`config.mk`:
```
export PLATFORM = asap7
export DESIGN_NAME = noc_inject_arbiter
export DESIGN_NICKNAME = d
export VERILOG_FILES = /design/src/rtl/noc_inject_arbiter_pkg.sv /design/src/rtl/noc_rr_pick.sv /design/src/rtl/noc_inject_arbiter.sv
export SDC_FILE = /design/constraint.sdc
export NUM_CORES = 1
export LEC_CHECK = 0
export BUFFER_PORTS_ARGS = -buffer_cell BUFx2_ASAP7_75t_R
export CAP_MARGIN = 20
export CELL_PAD_IN_SITES_DETAIL_PLACEMENT = 1
export CELL_PAD_IN_SITES_GLOBAL_PLACEMENT = 2
export CORE_MARGIN = 2
export CORE_UTILIZATION = 27
export CORNER = TC
export CTS_CLUSTER_DIAMETER = 30
export DETAILED_ROUTE_END_ITERATION = 10
export HOLD_SLACK_MARGIN = 15.0
export PLACE_DENSITY_LB_ADDON = 0.1
export SLEW_MARGIN = 0
export SYNTH_ARGS = -nofsm -noshare
export SYNTH_HDL_FRONTEND = slang
export SYNTH_SLANG_ARGS = --single-unit
```
`constraint.sdc`:
```
# times in ps, capacitances in fF
create_clock -name noc_clk -period 348 [get_ports noc_clk]
set_clock_uncertainty 15 [all_clocks]
set_input_delay 52.2 -clock noc_clk [delete_from_list [all_inputs] [get_ports noc_clk]]
set_output_delay 52.2 -clock noc_clk [all_outputs]
set_load 10 [all_outputs]
```
`src/rtl/noc_inject_arbiter_pkg.sv`:
```
// rtl/noc_inject_arbiter_pkg.sv - shared widths and FSM encoding for the injection arbiter
package noc_inject_arbiter_pkg;

    localparam int NOC_DATA_WIDTH = 32;
    localparam int PKT_COUNT_W    = 16;

    typedef enum logic {
        ST_IDLE   = 1'b0,
        ST_LOCKED = 1'b1
    } arb_state_e;

endpackage

```
`src/rtl/noc_rr_pick.sv`:
```
// rtl/noc_rr_pick.sv - round-robin pick of the first eligible source at or after a pointer
// Ports:
//   i_eligible  per-source eligibility vector
//   i_rr_ptr    index where the search starts
//   o_valid     at least one source is eligible
//   o_index     winning source index (0 when o_valid=0)
module noc_rr_pick
    import noc_inject_arbiter_pkg::*;
#(
    parameter int NUM_REQ = 4,
    parameter int IDX_W   = $clog2(NUM_REQ)
) (
    input  logic [NUM_REQ-1:0] i_eligible,
    input  logic [IDX_W-1:0]   i_rr_ptr,
    output logic               o_valid,
    output logic [IDX_W-1:0]   o_index
);

    // Walk from the farthest offset down to offset 0 so the candidate
    // nearest the pointer is written last and therefore wins.
    always_comb begin
        logic [IDX_W:0]   w_sum;
        logic [IDX_W-1:0] w_cand;
        o_valid = 1'b0;
        o_index = '0;
        w_sum   = '0;
        w_cand  = '0;
        for (int k = NUM_REQ - 1; k >= 0; k--) begin
            w_sum = {1'b0, i_rr_ptr} + (IDX_W + 1)'(k);
            if (w_sum >= (IDX_W + 1)'(NUM_REQ)) begin
                w_sum = w_sum - (IDX_W + 1)'(NUM_REQ);
            end
            w_cand = w_sum[IDX_W-1:0];
            if (i_eligible[w_cand]) begin
                o_valid = 1'b1;
                o_index = w_cand;
            end
        end
    end

endmodule

```
`src/rtl/noc_inject_arbiter.sv`:
```
// rtl/noc_inject_arbiter.sv - packet-atomic round-robin arbiter for a router injection port
// Ports:
//   noc_clk, noc_rst_n               clock, asynchronous active-low reset
//   req_valid/req_ready              per-source flit handshake
//   req_flit                         packed flits, source i at [i*DATA_W +: DATA_W]
//   req_is_header/req_is_tail        per-source packet markers
//   out_valid/out_ready              injection-port handshake
//   out_flit/out_is_header/out_is_tail/out_src  registered output flit and owner
//   pkt_count                        wrapping count of tails sent
//   err_proto                        sticky protocol-error flag
module noc_inject_arbiter
    import noc_inject_arbiter_pkg::*;
#(
    parameter int NUM_REQ = 4,
    parameter int DATA_W  = NOC_DATA_WIDTH
) (
    input  logic                         noc_clk,
    input  logic                         noc_rst_n,
    input  logic [NUM_REQ-1:0]           req_valid,
    output logic [NUM_REQ-1:0]           req_ready,
    input  logic [NUM_REQ*DATA_W-1:0]    req_flit,
    input  logic [NUM_REQ-1:0]           req_is_header,
    input  logic [NUM_REQ-1:0]           req_is_tail,
    output logic                         out_valid,
    output logic                         out_is_header,
    output logic                         out_is_tail,
    output logic [DATA_W-1:0]            out_flit,
    input  logic                         out_ready,
    output logic [$clog2(NUM_REQ)-1:0]   out_src,
    output logic [PKT_COUNT_W-1:0]       pkt_count,
    output logic                         err_proto
);

    localparam int IDX_W = $clog2(NUM_REQ);

    arb_state_e            r_state;
    arb_state_e            w_state_nxt;
    logic [IDX_W-1:0]      r_owner;
    logic [IDX_W-1:0]      w_owner_nxt;
    logic [IDX_W-1:0]      r_rr_ptr;
    logic [IDX_W-1:0]      w_rr_ptr_nxt;

    logic [NUM_REQ-1:0]    w_eligible;
    logic                  w_pick_valid;
    logic [IDX_W-1:0]      w_pick_idx;
    logic                  w_grant_valid;
    logic [IDX_W-1:0]      w_grant_idx;
    logic [IDX_W-1:0]      w_grant_inc;
    logic [DATA_W-1:0]     w_grant_flit;
    logic                  w_out_free;
    logic                  w_accept;
    logic                  w_err_set;

    logic                  r_out_valid;
    logic                  r_out_is_header;
    logic                  r_out_is_tail;
    logic [DATA_W-1:0]     r_out_flit;
    logic [IDX_W-1:0]      r_out_src;
    logic [PKT_COUNT_W-1:0] r_pkt_count;
    logic                  r_err_proto;

    // Only headers can open a packet, so only they compete in IDLE.
    assign w_eligible = req_valid & req_is_header;

    noc_rr_pick #(
        .NUM_REQ (NUM_REQ),
        .IDX_W   (IDX_W)
    ) u_rr_pick (
        .i_eligible (w_eligible),
        .i_rr_ptr   (r_rr_ptr),
        .o_valid    (w_pick_valid),
        .o_index    (w_pick_idx)
    );

    // The output register can take a flit when empty or draining this cycle.
    assign w_out_free = !r_out_valid || out_ready;

    always_comb begin
        w_grant_valid = 1'b0;
        w_grant_idx   = r_owner;
        if (r_state == ST_IDLE) begin
            w_grant_valid = w_pick_valid;
            w_grant_idx   = w_pick_idx;
        end else begin
            w_grant_valid = 1'b1;
        end
    end

    assign w_grant_inc  = (w_grant_idx == IDX_W'(NUM_REQ - 1)) ? '0 : w_grant_idx + IDX_W'(1);
    assign w_grant_flit = req_flit[int'(w_grant_idx) * DATA_W +: DATA_W];
    assign w_accept     = noc_rst_n && w_grant_valid && w_out_free && req_valid[w_grant_idx];

    // Ready is gated by reset so no source sees a handshake while held in reset.
    always_comb begin
        req_ready = '0;
        if (noc_rst_n && w_grant_valid && w_out_free) begin
            req_ready[w_grant_idx] = 1'b1;
        end
    end

    always_comb begin
        w_err_set = 1'b0;
        if (r_state == ST_IDLE) begin
            w_err_set = |(req_valid & ~req_is_header);
        end else begin
            w_err_set = req_valid[r_owner] && req_is_header[r_owner];
        end
    end

    always_ff @(posedge noc_clk or negedge noc_rst_n) begin
        if (!noc_rst_n) begin
            r_state  <= ST_IDLE;
            r_owner  <= '0;
            r_rr_ptr <= '0;
        end else begin
            r_state  <= w_state_nxt;
            r_owner  <= w_owner_nxt;
            r_rr_ptr <= w_rr_ptr_nxt;
        end
    end

    always_comb begin
        w_state_nxt  = r_state;
        w_owner_nxt  = r_owner;
        w_rr_ptr_nxt = r_rr_ptr;
        case (r_state)
            ST_IDLE: begin
                if (w_accept) begin
                    if (req_is_tail[w_grant_idx]) begin
                        // Single-flit packet: never lock, just advance fairness.
                        w_rr_ptr_nxt = w_grant_inc;
                    end else begin
                        w_state_nxt = ST_LOCKED;
                        w_owner_nxt = w_grant_idx;
                    end
                end
            end
            ST_LOCKED: begin
                if (w_accept && req_is_tail[w_grant_idx]) begin
                    w_state_nxt  = ST_IDLE;
                    w_rr_ptr_nxt = w_grant_inc;
                end
            end
            default: begin
                w_state_nxt = ST_IDLE;
            end
        endcase
    end

    always_ff @(posedge noc_clk or negedge noc_rst_n) begin
        if (!noc_rst_n) begin
            r_out_valid     <= 1'b0;
            r_out_is_header <= 1'b0;
            r_out_is_tail   <= 1'b0;
            r_out_flit      <= '0;
            r_out_src       <= '0;
            r_pkt_count     <= '0;
            r_err_proto     <= 1'b0;
        end else begin
            if (w_accept) begin
                r_out_valid     <= 1'b1;
                r_out_is_header <= req_is_header[w_grant_idx];
                r_out_is_tail   <= req_is_tail[w_grant_idx];
                r_out_flit      <= w_grant_flit;
                r_out_src       <= w_grant_idx;
            end else if (out_ready) begin
                r_out_valid <= 1'b0;
            end
            if (r_out_valid && out_ready && r_out_is_tail) begin
                r_pkt_count <= r_pkt_count + PKT_COUNT_W'(1);
            end
            if (w_err_set) begin
                r_err_proto <= 1'b1;
            end
        end
    end

    assign out_valid     = r_out_valid;
    assign out_is_header = r_out_is_header;
    assign out_is_tail   = r_out_is_tail;
    assign out_flit      = r_out_flit;
    assign out_src       = r_out_src;
    assign pkt_count     = r_pkt_count;
    assign err_proto     = r_err_proto;

endmodule

```
`asap7_excerpts/config.mk`:
```
# Excerpt of asap7/config.mk
# A value set with ?= is a default, which the design's own settings replace.
export DONT_USE_CELLS          = *x1p*_ASAP7* *xp*_ASAP7*
export DONT_USE_CELLS          += SDF* ICG*
export IO_PLACER_H             ?= M4
export IO_PLACER_V             ?= M5
export MIN_ROUTING_LAYER       ?= M2
export MIN_CLK_ROUTING_LAYER   ?= M4
export MAX_ROUTING_LAYER       ?= M7
```
`asap7_excerpts/tech.lef`:
```
# Excerpt of asap7/lef/asap7_tech_1x_201209.lef
LAYER M2
  TYPE ROUTING ;
  DIRECTION HORIZONTAL ;
  WIDTH 0.018 ;
  PITCH 0.045 0.036 ;
END M2
LAYER M3
  TYPE ROUTING ;
  DIRECTION VERTICAL ;
  PITCH 0.036 ;
  WIDTH 0.018 ;
END M3
LAYER M4
  TYPE ROUTING ;
  DIRECTION HORIZONTAL ;
  PITCH 0.048 ;
  WIDTH 0.024 ;
END M4
LAYER M5
  TYPE ROUTING ;
  DIRECTION VERTICAL ;
  PITCH 0.048 ;
  WIDTH 0.024 ;
END M5
LAYER M6
  TYPE ROUTING ;
  DIRECTION HORIZONTAL ;
  PITCH 0.064 ;
  WIDTH 0.032 ;
END M6
LAYER M7
  TYPE ROUTING ;
  DIRECTION VERTICAL ;
  PITCH 0.064 ;
  WIDTH 0.032 ;
  TYPE ROUTING ;
  DIRECTION VERTICAL ;
END M7
# Excerpt of asap7/lef/asap7sc7p5t_28_R_1x_220121a.lef
SITE asap7sc7p5t
  CLASS CORE ;
  SIZE 0.054 BY 0.270 ;
END asap7sc7p5t
```
`asap7_excerpts/setRC.tcl`:
```
# Excerpt of asap7/setRC.tcl
# kohm/um and fF/um, for estimates until the routed wires are extracted.
set_layer_rc -layer M2 -resistance 4.62311E-02 -capacitance 1.84542E-01
set_layer_rc -layer M3 -resistance 3.63251E-02 -capacitance 1.53955E-01
set_layer_rc -layer M4 -resistance 2.03083E-02 -capacitance 1.89434E-01
set_layer_rc -layer M5 -resistance 1.93005E-02 -capacitance 1.71593E-01
set_layer_rc -layer M6 -resistance 1.18619E-02 -capacitance 1.76146E-01
set_layer_rc -layer M7 -resistance 1.25311E-02 -capacitance 1.47030E-01
set_wire_rc -signal -resistance 3.23151E-02 -capacitance 1.73323E-01
set_wire_rc -clock -resistance 5.13971E-02 -capacitance 1.44549E-01
```
`asap7_excerpts/cells.lib`:
```
/* Excerpt of the cell library that the flow read, with its values unchanged. Cells: for some kinds
   of gate, the type with the most instances after synthesis (run 1). Some cells of the worst setup
   path after layout (run 1) are included. Some of that path's arcs have their delay table, in full.
   Further tables are examples, with their first few index points only. Units and nominal
   conditions, the same in each file, are given once. Other cells, attributes and tables are
   omitted. */
/* asap7/lib/NLDM/asap7sc7p5t_INVBUF_RVT_TT_nldm_220122.lib.gz */
library (asap7sc7p5t_INVBUF_RVT_TT_nldm_211120) {
  delay_model : table_lookup;
  capacitive_load_unit (1,ff);
  leakage_power_unit : "1pW";
  time_unit : "1ps";
  voltage_unit : "1V";
  nom_temperature : 25;
  nom_voltage : 0.7;
  operating_conditions (PVT_0P7V_25C) {
    process : 1;
    temperature : 25;
    voltage : 0.7;
  }
  lu_table_template (delay_template_7x7_x1) {
    variable_1 : input_net_transition;
    variable_2 : total_output_net_capacitance;
  }
  cell (BUFx3_ASAP7_75t_R) {
    area : 0.08748;
    pin (Y) {
      direction : output;
      function : "A";
      timing () {
        related_pin : "A";
        timing_sense : positive_unate;
        timing_type : combinational;
        cell_rise (delay_template_7x7_x1) {
          index_1 ("5, 10, 20, 40, 80, 160, 320");
          index_2 ("1.44, 2.88, 5.76, 11.52, 23.04, 46.08, 92.16");
          values ( \
            "15.3359, 17.743, 21.9643, 29.8402, 45.2127, 75.7325, 136.685", \
            "17.108, 19.5031, 23.7218, 31.6066, 46.9681, 77.5072, 138.462", \
            "20.3993, 22.7706, 26.961, 34.7612, 50.1283, 80.6707, 141.619", \
            "25.6271, 28.069, 32.3295, 40.228, 55.5787, 85.9752, 146.954", \
            "32.6833, 35.2581, 39.5581, 47.4627, 62.842, 93.3083, 154.336", \
            "41.9449, 44.8229, 49.3642, 57.2867, 72.6131, 103.187, 164.469", \
            "53.6869, 56.99, 62.0785, 70.2437, 85.4655, 115.86, 176.886" \
          );
        }
      }
    }
    pin (A) {
      direction : input;
      capacitance : 0.62959;
      rise_capacitance : 0.62959;
      fall_capacitance : 0.629566;
    }
  }
  cell (INVx1_ASAP7_75t_R) {
    area : 0.04374;
    leakage_power () {
      value : 51.1588;
    }
    pin (Y) {
      direction : output;
      function : "!A";
    }
    pin (A) {
      direction : input;
      capacitance : 0.619928;
      rise_capacitance : 0.619928;
      fall_capacitance : 0.619647;
    }
  }
}
/* asap7/lib/NLDM/asap7sc7p5t_OA_RVT_TT_nldm_211120.lib.gz */
library (asap7sc7p5t_OA_RVT_TT_nldm_211120) {
  power_lut_template (power_template_7x7_x1) {
    variable_1 : input_transition_time;
    variable_2 : total_output_net_capacitance;
  }
  cell (OA211x2_ASAP7_75t_R) {
    area : 0.11664;
    leakage_power () {
      value : 158.446;
    }
    pin (Y) {
      direction : output;
      function : "(A1 * B * C) + (A2 * B * C)";
      internal_power () {
        related_pin : "C";
        when : "(!A1 * A2 * B)";
        rise_power (power_template_7x7_x1) {
          index_1 ("5, 10, 20");
          index_2 ("1.44, 2.88");
          values ( \
            "0.182451, 0.188444", \
            "0.18054, 0.186668", \
            "0.179179, 0.184837" \
          );
        }
      }
    }
    pin (A1) {
      direction : input;
      capacitance : 0.488092;
      rise_capacitance : 0.483123;
      fall_capacitance : 0.488092;
    }
    pin (A2) {
      direction : input;
      capacitance : 0.516908;
      rise_capacitance : 0.516651;
      fall_capacitance : 0.516908;
    }
    pin (B) {
      direction : input;
      capacitance : 0.393812;
      rise_capacitance : 0.393812;
      fall_capacitance : 0.387549;
    }
    pin (C) {
      direction : input;
      capacitance : 0.404454;
      rise_capacitance : 0.404454;
      fall_capacitance : 0.395856;
    }
  }
}
/* asap7/lib/NLDM/asap7sc7p5t_SEQ_RVT_TT_nldm_220123.lib */
library (asap7sc7p5t_SEQ_RVT_TT_nldm_220123) {
  lu_table_template (delay_template_7x7) {
    variable_1 : input_net_transition;
    variable_2 : total_output_net_capacitance;
  }
  power_lut_template (passive_power_template_7x1) {
    variable_1 : input_transition_time;
  }
  cell (DFFASRHQNx1_ASAP7_75t_R) {
    area : 0.37908;
    leakage_power () {
      value : 288.555;
    }
    pin (QN) {
      direction : output;
      function : "IQN";
      timing () {
        related_pin : "CLK";
        timing_sense : non_unate;
        timing_type : rising_edge;
        cell_rise (delay_template_7x7) {
          index_1 ("5, 10, 20, 40, 80, 160, 320");
          index_2 ("0.72, 1.44, 2.88, 5.76, 11.52, 23.04, 46.08");
          values ( \
            "51.286, 56.4726, 65.0016, 79.1087, 103.387, 149.391, 240.437", \
            "53.0107, 58.1956, 66.7304, 80.8384, 105.117, 151.12, 242.151", \
            "56.3661, 61.5683, 70.0939, 84.197, 108.496, 154.343, 245.679", \
            "61.9452, 67.1315, 75.668, 89.7751, 114.05, 160.054, 251.087", \
            "69.8395, 75.034, 83.5705, 97.6775, 121.97, 167.944, 259.157", \
            "80.5917, 85.7686, 94.3048, 108.414, 132.658, 178.637, 269.669", \
            "94.6007, 99.7828, 108.309, 122.414, 146.703, 192.672, 283.54" \
          );
        }
      }
    }
    pin (CLK) {
      direction : input;
      capacitance : 0.462899;
      rise_capacitance : 0.462899;
      fall_capacitance : 0.461096;
      internal_power () {
        when : "(!D * !RESETN * !SETN * !QN)";
        rise_power (passive_power_template_7x1) {
          index_1 ("5, 10, 20");
          values ( \
            "0.267014, 0.264108, 0.259228" \
          );
        }
      }
    }
    pin (D) {
      direction : input;
      capacitance : 0.561679;
      rise_capacitance : 0.561679;
      fall_capacitance : 0.558755;
    }
    pin (RESETN) {
      direction : input;
      capacitance : 0.73979;
      rise_capacitance : 0.73979;
      fall_capacitance : 0.737324;
    }
    pin (SETN) {
      direction : input;
      capacitance : 1.07945;
      rise_capacitance : 1.07724;
      fall_capacitance : 1.07945;
    }
    ff (IQN,IQNN) {
      clear : "!SETN";
      clocked_on : "CLK";
      next_state : "!D";
      preset : "!RESETN";
    }
  }
}
/* asap7/lib/NLDM/asap7sc7p5t_SIMPLE_RVT_TT_nldm_211120.lib.gz */
library (asap7sc7p5t_SIMPLE_RVT_TT_nldm_211120) {
  cell (NAND2x1_ASAP7_75t_R) {
    area : 0.08748;
    leakage_power () {
      value : 91.2355;
    }
    pin (Y) {
      direction : output;
      function : "(!A) + (!B)";
    }
    pin (A) {
      direction : input;
      capacitance : 0.990183;
      rise_capacitance : 0.990183;
      fall_capacitance : 0.953971;
    }
    pin (B) {
      direction : input;
      capacitance : 0.990331;
      rise_capacitance : 0.988843;
      fall_capacitance : 0.990331;
    }
  }
  cell (OR3x1_ASAP7_75t_R) {
    area : 0.08748;
    leakage_power () {
      value : 98.7865;
    }
    pin (Y) {
      direction : output;
      function : "(A) + (B) + (C)";
    }
    pin (A) {
      direction : input;
      capacitance : 0.591509;
      rise_capacitance : 0.591509;
      fall_capacitance : 0.589412;
    }
    pin (B) {
      direction : input;
      capacitance : 0.553062;
      rise_capacitance : 0.541743;
      fall_capacitance : 0.553062;
    }
    pin (C) {
      direction : input;
      capacitance : 0.553348;
      rise_capacitance : 0.540973;
      fall_capacitance : 0.553348;
    }
  }
}
```
# After elaboration in Yosys (flattened, before gate mapping)
# Cells that the tools add are included.
[classes]
addsub = 9
multipliers = 0
n_div = 0
magnitude_cmp = 11
n_eq_ne = 4
n_shift = 1
n_mux = 47
bitwise_logic = 5
reduce_logical = 14
[op_table]
columns = ["cell", "n"]
rows = [
  ["$shiftx A128 B8 Y32", 1],
  ["$mux W2", 13],
  ["$mux W1", 21],
  ["$bmux W1 S2", 9],
  ["$lt A2 B3 Y1 const B", 6],
  ["$add A16 B1 Y16 const B", 1],
  ["$ge A3 B3 Y1 const B", 3],
  ["$and A4 B4 Y4", 2],
  ["$logic_and A1 B1 Y1", 8],
  ["$sub A2 B1 Y2 const B", 4],
  ["$add A2 B2 Y3 const B", 2],
  ["$reduce_and A3 Y1", 2],
  ["$mux W4", 1],
  ["$ne A2 B1 Y1 const B", 2],
  ["$not A4 Y4", 1],
  ["$pmux W2 S2", 1],
  ["$reduce_or A4 Y1", 1],
  ["$add A2 B1 Y3 const B", 1],
  ["$ge A2 B3 Y1 const B", 1],
  ["$add A2 B1 Y2 const B", 1],
  ["$demux W1 S2", 1],
  ["$eq A2 B2 Y1 const B", 1],
  ["$ge A2 B1 Y1 const B", 1],
  ["$ne A2 B2 Y1 const B", 1],
  ["other kinds (5)", 6],
]
[word_totals]
ff_bits = 59
latchBits = 0
ram_bits = 0
mem_bits_ro = 0
input_bits = 143
output_inout_bits = 58
elab_cells = 101
memories = 0

# Depth between registers and ports, before layout
# Gate-level depths: netlist (run 1).
[logic_depth]
ltp_word = 16
mapped_depth = 11
ltp_nobuf = 7

# Hierarchy
# Synthesis (run 1) repeated with hierarchy kept, for this count alone.
[unflattened]
hier_cells = 545
area_unflattened_um2 = 63.919
[modules_own_cells]
columns = ["mod", "instances", "cells_each", "area_per_inst_um2", "seq_area_each_um2"]
rows = [
  ["noc_inject_arbiter", 1, 531, 62.636, 22.366],
  ["noc_rr_pick", 1, 14, 1.283, 0.000],
]

# Worst setup path before layout (run 1)
# Ideal clock, no wire load.
[synth_timing]
path_type = "reg-to-output"
start = "reg r_rr_ptr[1]"
end = "out req_ready[0]"
t_arrival_ps = 321.7
t_required_ps = 280.8
path_slack_ps = -40.9
stages_incl_launch_ff = 9
path_buffers = 3
cell_sequence = "DFFASRHQNx1 > BUFx2 > AND3x1 > AO21x1 > OR3x1 > AOI21x1 > BUFx2 > BUFx2 > AND3x1"
[synth_between]
elab_chain_cells = 15
word_cells_on_any_way = 41
cone_classes = "add/sub (7); order compare (6); mux (25); reduce/logical (3)"
[synth_rtl]
columns = ["element", "line", "text"]
rows = [
  ["start, declared", "noc_inject_arbiter.sv:40", "logic [IDX_W-1:0] r_rr_ptr;"],
  ["start signal, assigned", "noc_inject_arbiter.sv:118", "r_rr_ptr <= w_rr_ptr_nxt;"],
  ["$add A2 B2 Y3", "noc_rr_pick.sv:29", "w_sum = {1'b0, i_rr_ptr} + (IDX_W + 1)'(k);"],
  ["$ge A3 B3 Y1 or $sub A2 B1 Y2 (tied branches)", "noc_rr_pick.sv:30, noc_rr_pick.sv:31", ""],
  ["$mux W2", "noc_rr_pick.sv:30", "if (w_sum >= (IDX_W + 1)'(NUM_REQ)) begin"],
  ["$bmux W1 S2", "noc_rr_pick.sv:34", "if (i_eligible[w_cand]) begin"],
  ["$mux W1 (implied by the code)", "noc_rr_pick.sv:34", ""],
  ["$mux W2 (4 in a row)", "noc_rr_pick.sv:34", ""],
  ["$mux W2", "noc_inject_arbiter.sv:81", "if (r_state == ST_IDLE) begin"],
  ["$lt A2 B3 Y1 (implied by the code) or $ge A2 B1 Y1 (tied branches)", "noc_inject_arbiter.sv:97", "req_ready[w_grant_idx] = 1'b1;"],
  ["$logic_and A1 B1 Y1 (implied by the code)", "noc_inject_arbiter.sv:97", ""],
  ["$mux W1 (implied by the code)", "noc_inject_arbiter.sv:97", ""],
  ["$demux W1 S2", "noc_inject_arbiter.sv:97", ""],
  ["$mux W4 *", "noc_inject_arbiter.sv:96", "if (noc_rst_n && w_grant_valid && w_out_free) begin"],
  ["end, declared", "noc_inject_arbiter.sv:20", "output logic [NUM_REQ-1:0] req_ready,"],
]
# Every way passes the cells marked *; elsewhere a longest branch is shown, timed or not. The select of a mux whose other input is x is not followed.

# Worst setup path after layout (run 1)
[layout_timing]
start = "reg r_rr_ptr[1]"
end = "out req_ready[1]"
# Same word-level chain as after synthesis.

# Use of the excerpt's cells after synthesis (run 1)
[synth_cell_usage]
columns = ["lib_cell", "n", "area_um2"]
rows = [
  ["INVx1", 131, 5.730],
  ["NAND2x1", 73, 6.386],
  ["OA211x2", 68, 7.932],
  ["DFFASRHQNx1", 59, 22.366],
  ["OR3x1", 42, 3.674],
  ["BUFx3", 4, 0.350],
  ["other types (27)", 162, 18.021],
  ["all cells", 539, 64.458],
]

# Worst setup path after layout (run 1), arc by arc
# Loads are pin plus wire capacitance. Wire resistance can move a delay away from a plain table lookup.
[layout_path_start]
path_type = "reg-to-output"
launch_clock_arrival_ps = 63.7
[layout_path_arcs]
columns = ["lib_cell", "pins", "edge_in_out", "wire_delay_in_ps", "input_transition_ps", "fanout", "load_cap_fF", "cell_delay_ps"]
rows = [
  ["DFFASRHQNx1", "CLK->QN", "rise->rise", 0.0, 24.8, 4, 2.96, 71.7],
  ["BUFx3", "A->Y", "rise->rise", 0.3, 40.4, 2, 1.95, 26.5],
  ["AND4x1", "C->Y", "rise->rise", 0.2, 11.3, 2, 1.79, 36.1],
  ["OR2x2", "B->Y", "rise->rise", 0.2, 24.8, 2, 1.68, 24.8],
  ["BUFx3", "A->Y", "rise->rise", 0.2, 12.3, 1, 1.23, 17.5],
  ["OA31x2", "A3->Y", "rise->rise", 0.1, 8.2, 2, 1.99, 27.3],
  ["BUFx6f", "A->Y", "rise->rise", 0.2, 16.2, 3, 2.68, 18.2],
  ["AND3x1", "A->Y", "rise->rise", 0.2, 8.4, 1, 1.31, 25.9],
  ["BUFx6f", "A->Y", "rise->rise", 0.1, 17.8, 1, 10.53, 24.1],
]
[layout_path_end]
t_arrival_ps = 338.9
t_required_ps = 280.8
path_slack_ps = -58.1

==> results by group, run 1 <==
Timing
  • Final hold slack: 17.7 ps
  • Fin. max-slew vios: 0
  • Crit path time final: 406 ps
  • Final hold vios: 0
  • Rel. slew slack: 0.423
  • Pin slew with the least headroom to its limit: 185 ps
  • Max Clk Rate: 2460 MHz
  • Fin crit share: 1.17
  • Min setup slack post-route: -58.1 ps
  • Final setup violation count: 50
  • RSZ-0062 raised after global routing: yes

Placement
  • PortBufs: 200
  • Placed cell areas: 89.3 um^2
  • Global placement routability congestion: about 0.52
  • Placement Setup Slack: -36.5 ps
  • Hpwl dp: 1830 um

Worst setup path
  • Critical Path Sink: req_ready[1]
  • Data arrival, critical path: 339 ps
  • Crit-path max FO: 4
  • R2R Path Start: r_rr_ptr[1]
  • Setup crit start: r_rr_ptr[1]
  • CP top delay family: simple AND/OR/NAND/NOR gates
  • Reg2reg setup slack: -39 ps
  • Max stage delay on crit path: 72 ps
  • Buffers and inverters on the worst path: 4
  • R2R depth: 9
  • Startpoint Class: register
  • Critical path depth in cells: 8
  • CP max-delay cell: DFFASRHQNx1
  • CP Cell Sequence: BUFx3 -> AND4x1 -> OR2x2 -> BUFx3 -> OA31x2 -> BUFx6f -> AND3x1 -> BUFx6f
  • Capture point of the worst reg-to-reg path: out_flit[10]
  • Crit path required time: 281 ps
  • Crit Path Class: reg -> out
  • Endpoint type of the worst setup path: primary output

Global route
  • Gr ovfl total: 0
  • First-pass GRT wire length: 3450 um
  • Vias in the first global route: 6062
  • Largest net degree at the start of global routing: 59
  • Total GRT Usage: 0.0722

Synth
  • Yosys top cell area share: 0.347
  • Mapped Cells: approximately 540
  • Synth cell count leaders: INVx1 (131), NAND2x1 (73), OA211x2 (68)
  • Ys flop type: DFFASRHQNx1
  • Post-Synthesis Cell Area: 64.5 um^2
  • Adder-cell area share of the yosys netlist: 0
  • Largest family of logic cells by synthesized area: compound AO/OA/AOI/OAI gates
  • Simple-Gate Fraction of Synth Area: 0.219
  • Distinct cells, synth: 33
  • Compound-cell area share of the yosys netlist: 0.269
  • Most numerous cell in the Yosys netlist: INVx1
  • Sequential area share after synthesis: 0.347
  • Yosys warnings: 1
  • Async SR Flop Fraction: 1.00
  • Leading post-synthesis cells by cell area: DFFASRHQNx1 (35%), OA211x2 (12%), NAND2x1 (9.9%)
  • Average size of a mapped cell: 0.120 um^2
  • XOR/XNOR Fraction of Synth Area: 0.0348
  • Yosys reg bits: ~60
  • Area leader, netlist: DFFASRHQNx1

Detailed routing
  • Antenna Nets Post-Route: 0
  • DR DRC count: 0
  • Pre-antenna DRT Iters: 4
  • Wire length on M2: 906 um
  • DR vias/cell: 6.15
  • M4 WL: between 200 and 250 um
  • Drt wl/cell: 2.34 um
  • Via count: a little over 6000
  • M3 WL: 1050 um
  • Final wirelength: 2330 um
  • DR iter-0 viols: about 110

Die
  • Core ar.: 233 um^2
  • Die Height: 19.5 um
  • Die area: roughly 380 um^2
  • Initial Util: 0.277
  • I/O pins: around 200
  • Width of the die: 19.5 um
  • Site row count: 56

Outcome
  • Status: finished with violations
  • Failing checks: setup timing

CTS
  • CTS clk-pin slew, worst paths: 25 ps
  • CTS tree: done
  • CTS root buf: BUFx4
  • Htree depth: 3
  • Clk buf depth: 2
  • Worst-Skew Late Latency: 64 ps
  • CTS sink count: ~60
  • Total CTS buffers: 9

Finish
  • Ant diodes: 0
  • Final Util: 0.419
  • Share of layout cells above drive strength 1: 0.503
  • # fillers: 1639
  • Final Cell Area: between 90 and 100 um^2
  • Layout Area Growth over Synthesis: 51.2%
  • Nets: 1023

Power and ir drop
  • Sw power: 974 uW
  • Pwr Total: 2010 uW
  • Power Density: 20600 nW/um^2
  • Sw Share: 0.485
  • P_leak: 0.0807 uW
  • Seq pwr share: 0.193
  • Worst VDD drop: 5.33 mV
  • Gate power share: 0.729
  • Internal power: 1030 uW
  • Clk pwr share: 0.079

Flow run
  • Max cap viols: 0

Worst hold path
  • Class of the worst hold path: in -> async
[how the worst min path moves through the flow]
stage,startpoint,end,slack [ps],cells after the start
after floorplan,noc_rst_n,err_proto,16,0
after global placement,noc_rst_n,out_flit[20],35,1
after detailed placement,noc_rst_n,out_flit[20],35,1
after CTS,out_ready,out_valid,17,4
after global routing,out_ready,out_valid,16,4
final,noc_rst_n,out_flit[20],18,4
[metal layers]
layer	GRT usage	share of wire
M2	0.150	0.39
M3	0.138	0.45
M4	0.0366	0.091
M5	0.0303	0.067
M6	0	0
M7	0	0
[cell usage in the layout, fill, tap and decap left out, drive strengths merged, types with 2 or more instances in the layout]
cell         n
DFFASRHQN   59
AOI211       3
OA221        2
NAND2       73
OA211       68
AND3        11
OR4          2
OA21         6
AND4         4
AO22         2
BUF        317
OAI21       37
OA31         2
OR2          6
AOI21        2
TIEHI       59
AO221        3
AO211        2
AND2         9
NOR2         6
OR3         42
NAND3        2
AO21         9
OR5          2
XNOR2       14
INV        137
[sequential cells by signal, indices dropped and copies added, names as in the netlist]
signal,cells
out_is_tail,1
r_rr_ptr,2
out_src,2
out_flit,32
r_state,1
err_proto,1
pkt_count,16
out_valid,1
r_owner,2
out_is_header,1
[repair_timing]
action | CTS | global route
gates cloned | 8 | 1
endpoints found under the hold margin | 1 | 0
pin swaps | 21 | 13
endpoints found under the setup margin | 50 | 50
setup buffers | 22 | 5
resized for setup | 58 | 7
hold buffers | 3 | 0
[worst register-to-register path, stage by stage, from the launching register on]
cell         delay (ps)
DFFASRHQNx1          74
BUFx3                29
AO211x2              26
OA21x2               28
AO31x2               30
OA221x2              38
AO221x2              52
BUFx6f               33
OR3x1                35
OAI21x1              10
[cells by family after synthesis]
logic type | after synthesis
XOR/XNOR | 14
AND/OR/NAND/NOR | 158
buffers and inverters | 166
flip-flops | 59
AO/OA/AOI/OAI | 141
other | 1
[power groups by stage]
stage	Sequential [uW]	Clock, uW	Combinational (uW)
after floorplan	384	0	997
after global placement	392	0	1270
after detailed placement	393	0	1280
after CTS	387	161	1450
after global routing	393	168	1520
final	386	158	1460
[final cells by class]
| cell class | count | area [um^2] | area share |
|---|---|---|---|
| tie cells | 59 | 2.58 | 0.0265 |
| repair buffers | 307 | 27.4 | 0.281 |
| flip-flops and latches | 59 | 22.4 | 0.229 |
| well taps | 112 | 3.27 | 0.0335 |
| clock buffers | 10 | 1.12 | 0.0115 |
| multi-input cells | 313 | 34.4 | 0.353 |
| clock inverters | 6 | 0.583 | 0.00598 |
| inverters | 131 | 5.77 | 0.0592 |
[metrics by stage]
stage	std cells	TNS, ps
final	997	-1696
after floorplan	597	-197
after global placement	942	-889
after CTS	991	-1614
after detailed placement	942	-1157
after global routing	997	-2260
No activity file was read; power rests on OpenSTA's default activity.
==> inputs of run 2 (changes only) <==
--- a/config.mk
+++ b/config.mk
@@ -12,6 +12,7 @@
 export CORE_MARGIN = 2
 export CORE_UTILIZATION = 27
 export CORNER = TC
+export CTS_BUF_LIST = BUFx8_ASAP7_75t_R
 export CTS_CLUSTER_DIAMETER = 30
 export DETAILED_ROUTE_END_ITERATION = 10
 export HOLD_SLACK_MARGIN = 15.0
==> run 2 against run 1 <==
  * The run still ends with setup timing unresolved
  * Clock power increased by 22%
  * Combinational power about the same
  * Die area unchanged
  * Non-clock buffer count decreased by 3
  * Critical endpoint unchanged
  * Largest power group unchanged
==> results by group, run 2 (synthesized netlist as in run 1, its figures left out) <==
Timing
  • Final setup TNS: -1607 ps
  • Pin slew with the least headroom to its limit: 198 ps
  • Rel. slew slack: 0.381
  • Max Clk Rate: between 2000 and 3000 MHz
  • RSZ-0062 raised after global routing: yes
  • Fin. max-slew vios: 0
  • Final setup violation count: 50
  • Fin crit share: 1.13
  • Crit path time final: 394 ps
  • Final hold vios: 0
  • Min setup slack post-route: -46.1 ps
  • Final hold slack: between 30 and 40 ps

Finish
  • Most common cell after layout, fill and taps aside: BUFx2
  • Final Cell Area: 97.7 um^2
  • Max reg flops: 32
  • Commonest cells after routing, fill and taps aside: BUFx2 (200), INVx1 (129), NAND2x1 (70)
  • Post-route insts no fill: 994
  • Ant diodes: 0
  • Nets: 1020
  • Share of layout cells above drive strength 1: 0.501
  • Layout Area Growth over Synthesis: 51.6%
  • # fillers: 1638

Power and ir drop
  • P_leak: 0.0813 uW
  • Worst VDD drop: roughly 5.3 mV
  • Power Density: 20800 nW/um^2

Die
  • I/O pins: around 200
  • Core ar.: around 230 um^2
  • Die area: 378 um^2
  • Site row count: 56
  • Die Height: 19.5 um
  • Width of the die: 19.5 um
  • Initial Util: 0.277

Global route
  • Vias in the first global route: 6041
  • M2 usage: 0.149
  • GRT M3 Usage: 0.139
  • First-pass GRT wire length: 3460 um
  • GRT Max-Usage Layer: M2
  • Gr ovfl total: 0
  • Total GRT Usage: 0.0726
  • Largest net degree at the start of global routing: 59
  • GR Util M4: 0.0362

Worst setup path
  • Crit Path Class: reg -> out
  • Buffers and inverters on the worst path: 4
  • Crit-path max FO: 4
  • CP top delay family: simple AND/OR/NAND/NOR gates
  • Crit path required time: approximately 280 ps
  • Endpoint type of the worst setup path: primary output
  • CP max-delay cell: DFFASRHQNx1
  • Data arrival, critical path: ~330 ps
  • Startpoint Class: register
  • CP Cell Sequence: BUFx3 -> AND4x1 -> OR2x2 -> BUFx3 -> OA31x2 -> BUFx6f -> AND3x1 -> BUFx6f
  • Max stage delay on crit path: between 60 and 70 ps

Outcome
  • Failing checks: setup timing
  • Status: finished with violations

Detailed routing
  • Antenna Nets Post-Route: 0
  • DR vias/cell: 6.12
  • Drt wl/cell: roughly 2.3 um
  • Wire length on M2: 888 um
  • Final wirelength: roughly 2300 um
  • M3 WL: 1040 um
  • DR iter-0 viols: 138
  • DR DRC count: 0
  • Pre-antenna DRT Iters: 4
  • M4 WL: 212 um
  • Via count: between 6000 and 7000

CTS
  • Total CTS buffers: 9
  • CTS clk-pin slew, worst paths: 17 ps
  • CTS sink count: between 50 and 60
  • Worst-Skew Late Latency: 54 ps
  • CTS root buf: BUFx8
  • Htree depth: 3
  • Clk buf depth: 2
  • CTS tree: done

Worst hold path
  • Class of the worst hold path: in -> async

Placement
  • Placement Setup Slack: -36.5 ps
  • PortBufs: 200
  • Global placement routability congestion: 0.523
  • Placed cell areas: a little under 90 um^2
  • Hpwl dp: approximately 1800 um
  • Placed Cells incl. Taps: approximately 940

Flow run
  • Max cap viols: 0
## run 2: final cells by class
class	count	area, um^2	area share
clock inverter	7	0.642	0.00657
inverter	131	5.77	0.0591
multi-input combinational	313	34.3	0.351
timing repair buffer	304	27.2	0.278
tap	112	3.27	0.0334
sequential	59	22.4	0.229
clock buffer	9	1.57	0.0161
tie	59	2.58	0.0264
## run 2: routing by layer
layer  vias to the layer above  part of all wire
M2                        3260              0.38
M5                           0             0.071
M7                           -                 0
M4                         112             0.092
M3                         335              0.45
M1                        2381                 -
M6                           0                 0
## run 2: metrics by stage
stage,power [uW],util
floorplan,1380,-
global placement,1660,0.384
detailed placement,1670,0.384
CTS,2030,0.417
global route,2110,0.420
finish,2040,0.420
## run 2: tightest hold or removal path, delay by kind of cell
| kind | cells | cell delay, ps |
|---|---|---|
| buffers and inverters | 4 | 73 |
## run 2: worst paths after layout
path	start	end	slack (ps)	depth (start not counted)
worst max register to register	r_rr_ptr[1]	out_flit[18]	-38	9
worst max-delay path	r_rr_ptr[1]	req_ready[1]	-46	8
worst min register to register	out_flit[23]	out_flit[23]	41	1
max in group asynchronous	noc_rst_n	r_state	200	4
worst min-delay path	noc_rst_n	out_flit[20]	30	4
min in group noc_clk	out_ready	out_valid	30	4
## run 2: repair_timing
item | 4_1_cts | 5_1_grt
hold buffers | 3 | 0
gates resized for setup | 55 | 6
endpoints found under the setup margin | 50 | 50
endpoints found under the hold margin | 1 | 0
setup buffers | 19 | 5
pin swaps | 17 | 15
gates cloned | 9 | 0
## run 2: power breakdown
group          switching, uW  leakage (uW)  internal (uW)
Combinational            810        0.0681            646
Clock                   93.2       0.00292           98.5
Sequential              68.6        0.0103            319
==> inputs of run 3 (changes only) <==
--- a/config.mk
+++ b/config.mk
@@ -20,4 +20,6 @@
 export SLEW_MARGIN = 0
 export SYNTH_ARGS = -nofsm -noshare
 export SYNTH_HDL_FRONTEND = slang
+export SYNTH_HIERARCHICAL = 1
+export SYNTH_MINIMUM_KEEP_SIZE = 0
 export SYNTH_SLANG_ARGS = --single-unit
==> run 3 against run 2 <==
  * The flow still finishes with violations (setup timing)
  * Power shrank 8.0%
  * Combinational power decreased by 7%
  * Sequential share of layout area up 1.2 points
  * Critical path type is now reg -> reg
  * First-iteration DRC count is 2.2% higher
  * Flip-flop and latch count unchanged
==> results by group, run 3 <==
Worst setup path
  • R2R depth: 13
  • Crit-path max FO: 13
  • Max stage delay on crit path: 71 ps
  • Endpoint type of the worst setup path: register
  • Crit path required time: 368 ps
  • CP max-delay cell: DFFASRHQNx1
  • Crit Path Class: reg -> reg
  • Data arrival, critical path: about 430 ps
  • R2R Path Start: r_rr_ptr[1]
  • CP Cell Sequence: INVx2 -> NAND2x1 -> AO21x1 -> OA211x2 -> BUFx3 -> AND3x1 -> BUFx3 -> OAI21x1 -> OA31x2 -> AO31x2 -> BUFx6f -> AND2x2 -> AO21x1
  • Reg2reg setup slack: -60 ps
  • Capture point of the worst reg-to-reg path: out_flit[23]
  • Startpoint Class: register

Finish
  • Most common cell after layout, fill and taps aside: BUFx2
  • Layout Area Growth over Synthesis: 45.0%
  • Share of layout cells above drive strength 1: 0.476
  • Nets: 979
  • Ant diodes: 0
  • Max reg flops: 32
  • Commonest cells after routing, fill and taps aside: BUFx2 (197), AO21x1 (137), AND3x1 (74)

Timing
  • Max Clk Rate: 2450 MHz
  • RSZ-0062 raised after global routing: yes
  • Final setup violation count: 46
  • Final setup TNS: -2487 ps
  • Crit path time final: 408 ps
  • Fin crit share: 1.17
  • Final hold vios: 0
  • Min setup slack post-route: -59.5 ps
  • Rel. slew slack: 0.244
  • Pin slew with the least headroom to its limit: around 240 ps
  • Fin. max-slew vios: 0

Synth
  • Most numerous cell in the Yosys netlist: AO21x1
  • Leading post-synthesis cells by cell area: DFFASRHQNx1 (35%), AO21x1 (19%), AND3x1 (11%)
  • Mapped Cells: 545
  • Post-Synthesis Cell Area: 63.9 um^2
  • Average size of a mapped cell: 0.117 um^2
  • Area leader, netlist: DFFASRHQNx1
  • Async SR Flop Fraction: 1.00
  • Ys flop type: DFFASRHQNx1
  • Distinct cells, synth: 28
  • Synth cell count leaders: AO21x1 (137), AND3x1 (78), AND2x2 (73)
  • Sequential area share after synthesis: 0.350
  • Yosys top cell area share: 0.350
  • Yosys reg bits: 59
  • Yosys warnings: 33

Detailed routing
  • DR iter-0 viols: around 140
  • Final wirelength: 2270 um
  • DR vias/cell: roughly 6.3
  • Antenna Nets Post-Route: 0
  • Pre-antenna DRT Iters: 2
  • Drt wl/cell: 2.38 um
  • Via count: 6049
  • DR DRC count: 0

Power and ir drop
  • Clk pwr share: 0.102
  • Sw power: 861 uW
  • Worst VDD drop: 5.88 mV
  • Gate power share: 0.724
  • Seq pwr share: 0.174
  • Internal power: between 1000 and 1500 uW
  • P_leak: 0.0755 uW
  • Power Density: 20200 nW/um^2
  • Pwr Total: between 1500 and 2000 uW
  • Sw Share: 0.460

Die
  • Width of the die: around 19 um
  • Initial Util: 0.277
  • Site row count: 56
  • Die area: 376 um^2
  • I/O pins: 201
  • Die Height: 19.4 um
  • Core ar.: 231 um^2

CTS
  • CTS tree: done
  • Clk buf depth: 2
  • CTS root buf: BUFx8
  • Total CTS buffers: 9
  • CTS clk-pin slew, worst paths: around 16 ps
  • Htree depth: 3
  • CTS sink count: approximately 60
  • Worst-Skew Late Latency: between 50 and 60 ps

Placement
  • PortBufs: 200
  • Global placement routability congestion: 0.535
  • Hpwl dp: about 1800 um

Global route
  • Largest net degree at the start of global routing: 60
  • Total GRT Usage: 0.0722
  • Vias in the first global route: between 5000 and 6000
  • First-pass GRT wire length: ~3500 um
  • Gr ovfl total: 0

Outcome
  • Failing checks: setup timing
  • Status: finished with violations

Worst hold path
  • Class of the worst hold path: in -> async

Flow run
  • Max cap viols: 0
-- run 3: cell count changes after synthesis, moves of 8 or more --
cell     delta
AND3x1     +67
AO21x1    +128
INVx1      -59
NAND2x1    -60
OA211x2    -62
BUFx2       +8
OAI21x1    -30
OR3x1      -35
AND2x2     +64
-- run 3: stage by stage --
stage,hold WS (ps),util,std cells,area [um^2],setup WS (ps)
global placement,42.4,0.371,913,85.8,-52.0
finish,16.0,0.401,953,92.7,-59.5
global route,28.4,0.401,953,92.7,-67.0
detailed placement,43.4,0.371,913,85.8,-60.0
CTS,28.8,0.400,950,92.4,-55.2
floorplan,16.0,-,603,67.7,-12.7
-- run 3: logic make-up after synthesis --
kind of cell | Yosys count | synth area share
AND/OR/NAND/NOR | 186 | 0.258
buffers and inverters | 112 | 0.0947
flip-flops | 59 | 0.350
other | 1 | 0.000684
XOR/XNOR | 15 | 0.0379
AO/OA/AOI/OAI | 172 | 0.258
-- run 3: critical path: cells and delay by family, from the launching register on --
family	cells	cell delay (ps)
flip-flops	1	71
buffers and inverters	4	93
AND/OR/NAND/NOR	3	53
AO/OA/AOI/OAI	6	153
-- run 3: timing repair --
item | in CTS | in global routing
setup buffers | 16 | 4
gates cloned | 4 | 0
pin swaps | 14 | 6
hold endpoints to repair | 1 | 0
hold buffers | 1 | 0
gates resized for setup | 53 | 2
setup endpoints to repair | 46 | 46
-- run 3: how the worst max path moves through the flow --
| stage | from | to | slack [ps] | cells past startpoint |
|---|---|---|---|---|
| 2_1_floorplan | r_rr_ptr[1] | out_src[0] | -13 | 10 |
| 3_3_place_gp | req_is_header[2] | r_owner[0] | -52 | 12 |
| 3_5_place_dp | req_is_header[2] | r_owner[0] | -60 | 12 |
| 4_1_cts | r_rr_ptr[1] | out_flit[12] | -55 | 13 |
| 5_1_grt | r_rr_ptr[1] | out_flit[23] | -67 | 13 |
| 6_report | r_rr_ptr[1] | out_flit[23] | -60 | 13 |
-- run 3: area by class of cell --
type                            instances  area, um^2
Fill cell                            1610         138
Multi-Input combinational cell        373        36.8
Sequential cell                        59        22.4
Timing Repair Buffer                  261        22.2
Tap cell                              112        3.27
Inverter                               73        3.22
Tie cell                               59        2.58
Clock buffer                            9        1.57
Clock inverter                          7       0.642
-- run 3: power groups by stage --
stage          Sequential, uW  Combinational (uW)  Clock [uW]
2_1_floorplan             326                1030           0
3_3_place_gp              331                1240           0
3_5_place_dp              331                1240           0
4_1_cts                   327                1360         196
5_1_grt                   331                1420         202
6_report                  326                1360         190
-- run 3: layer usage --
metal,share of wire,wire [um],GRT usage
M5,0.069,157,0.0331
M7,0,0,0
M3,0.44,995,0.132
M2,0.38,874,0.151
M4,0.11,243,0.0412
M6,0.00044,1,0
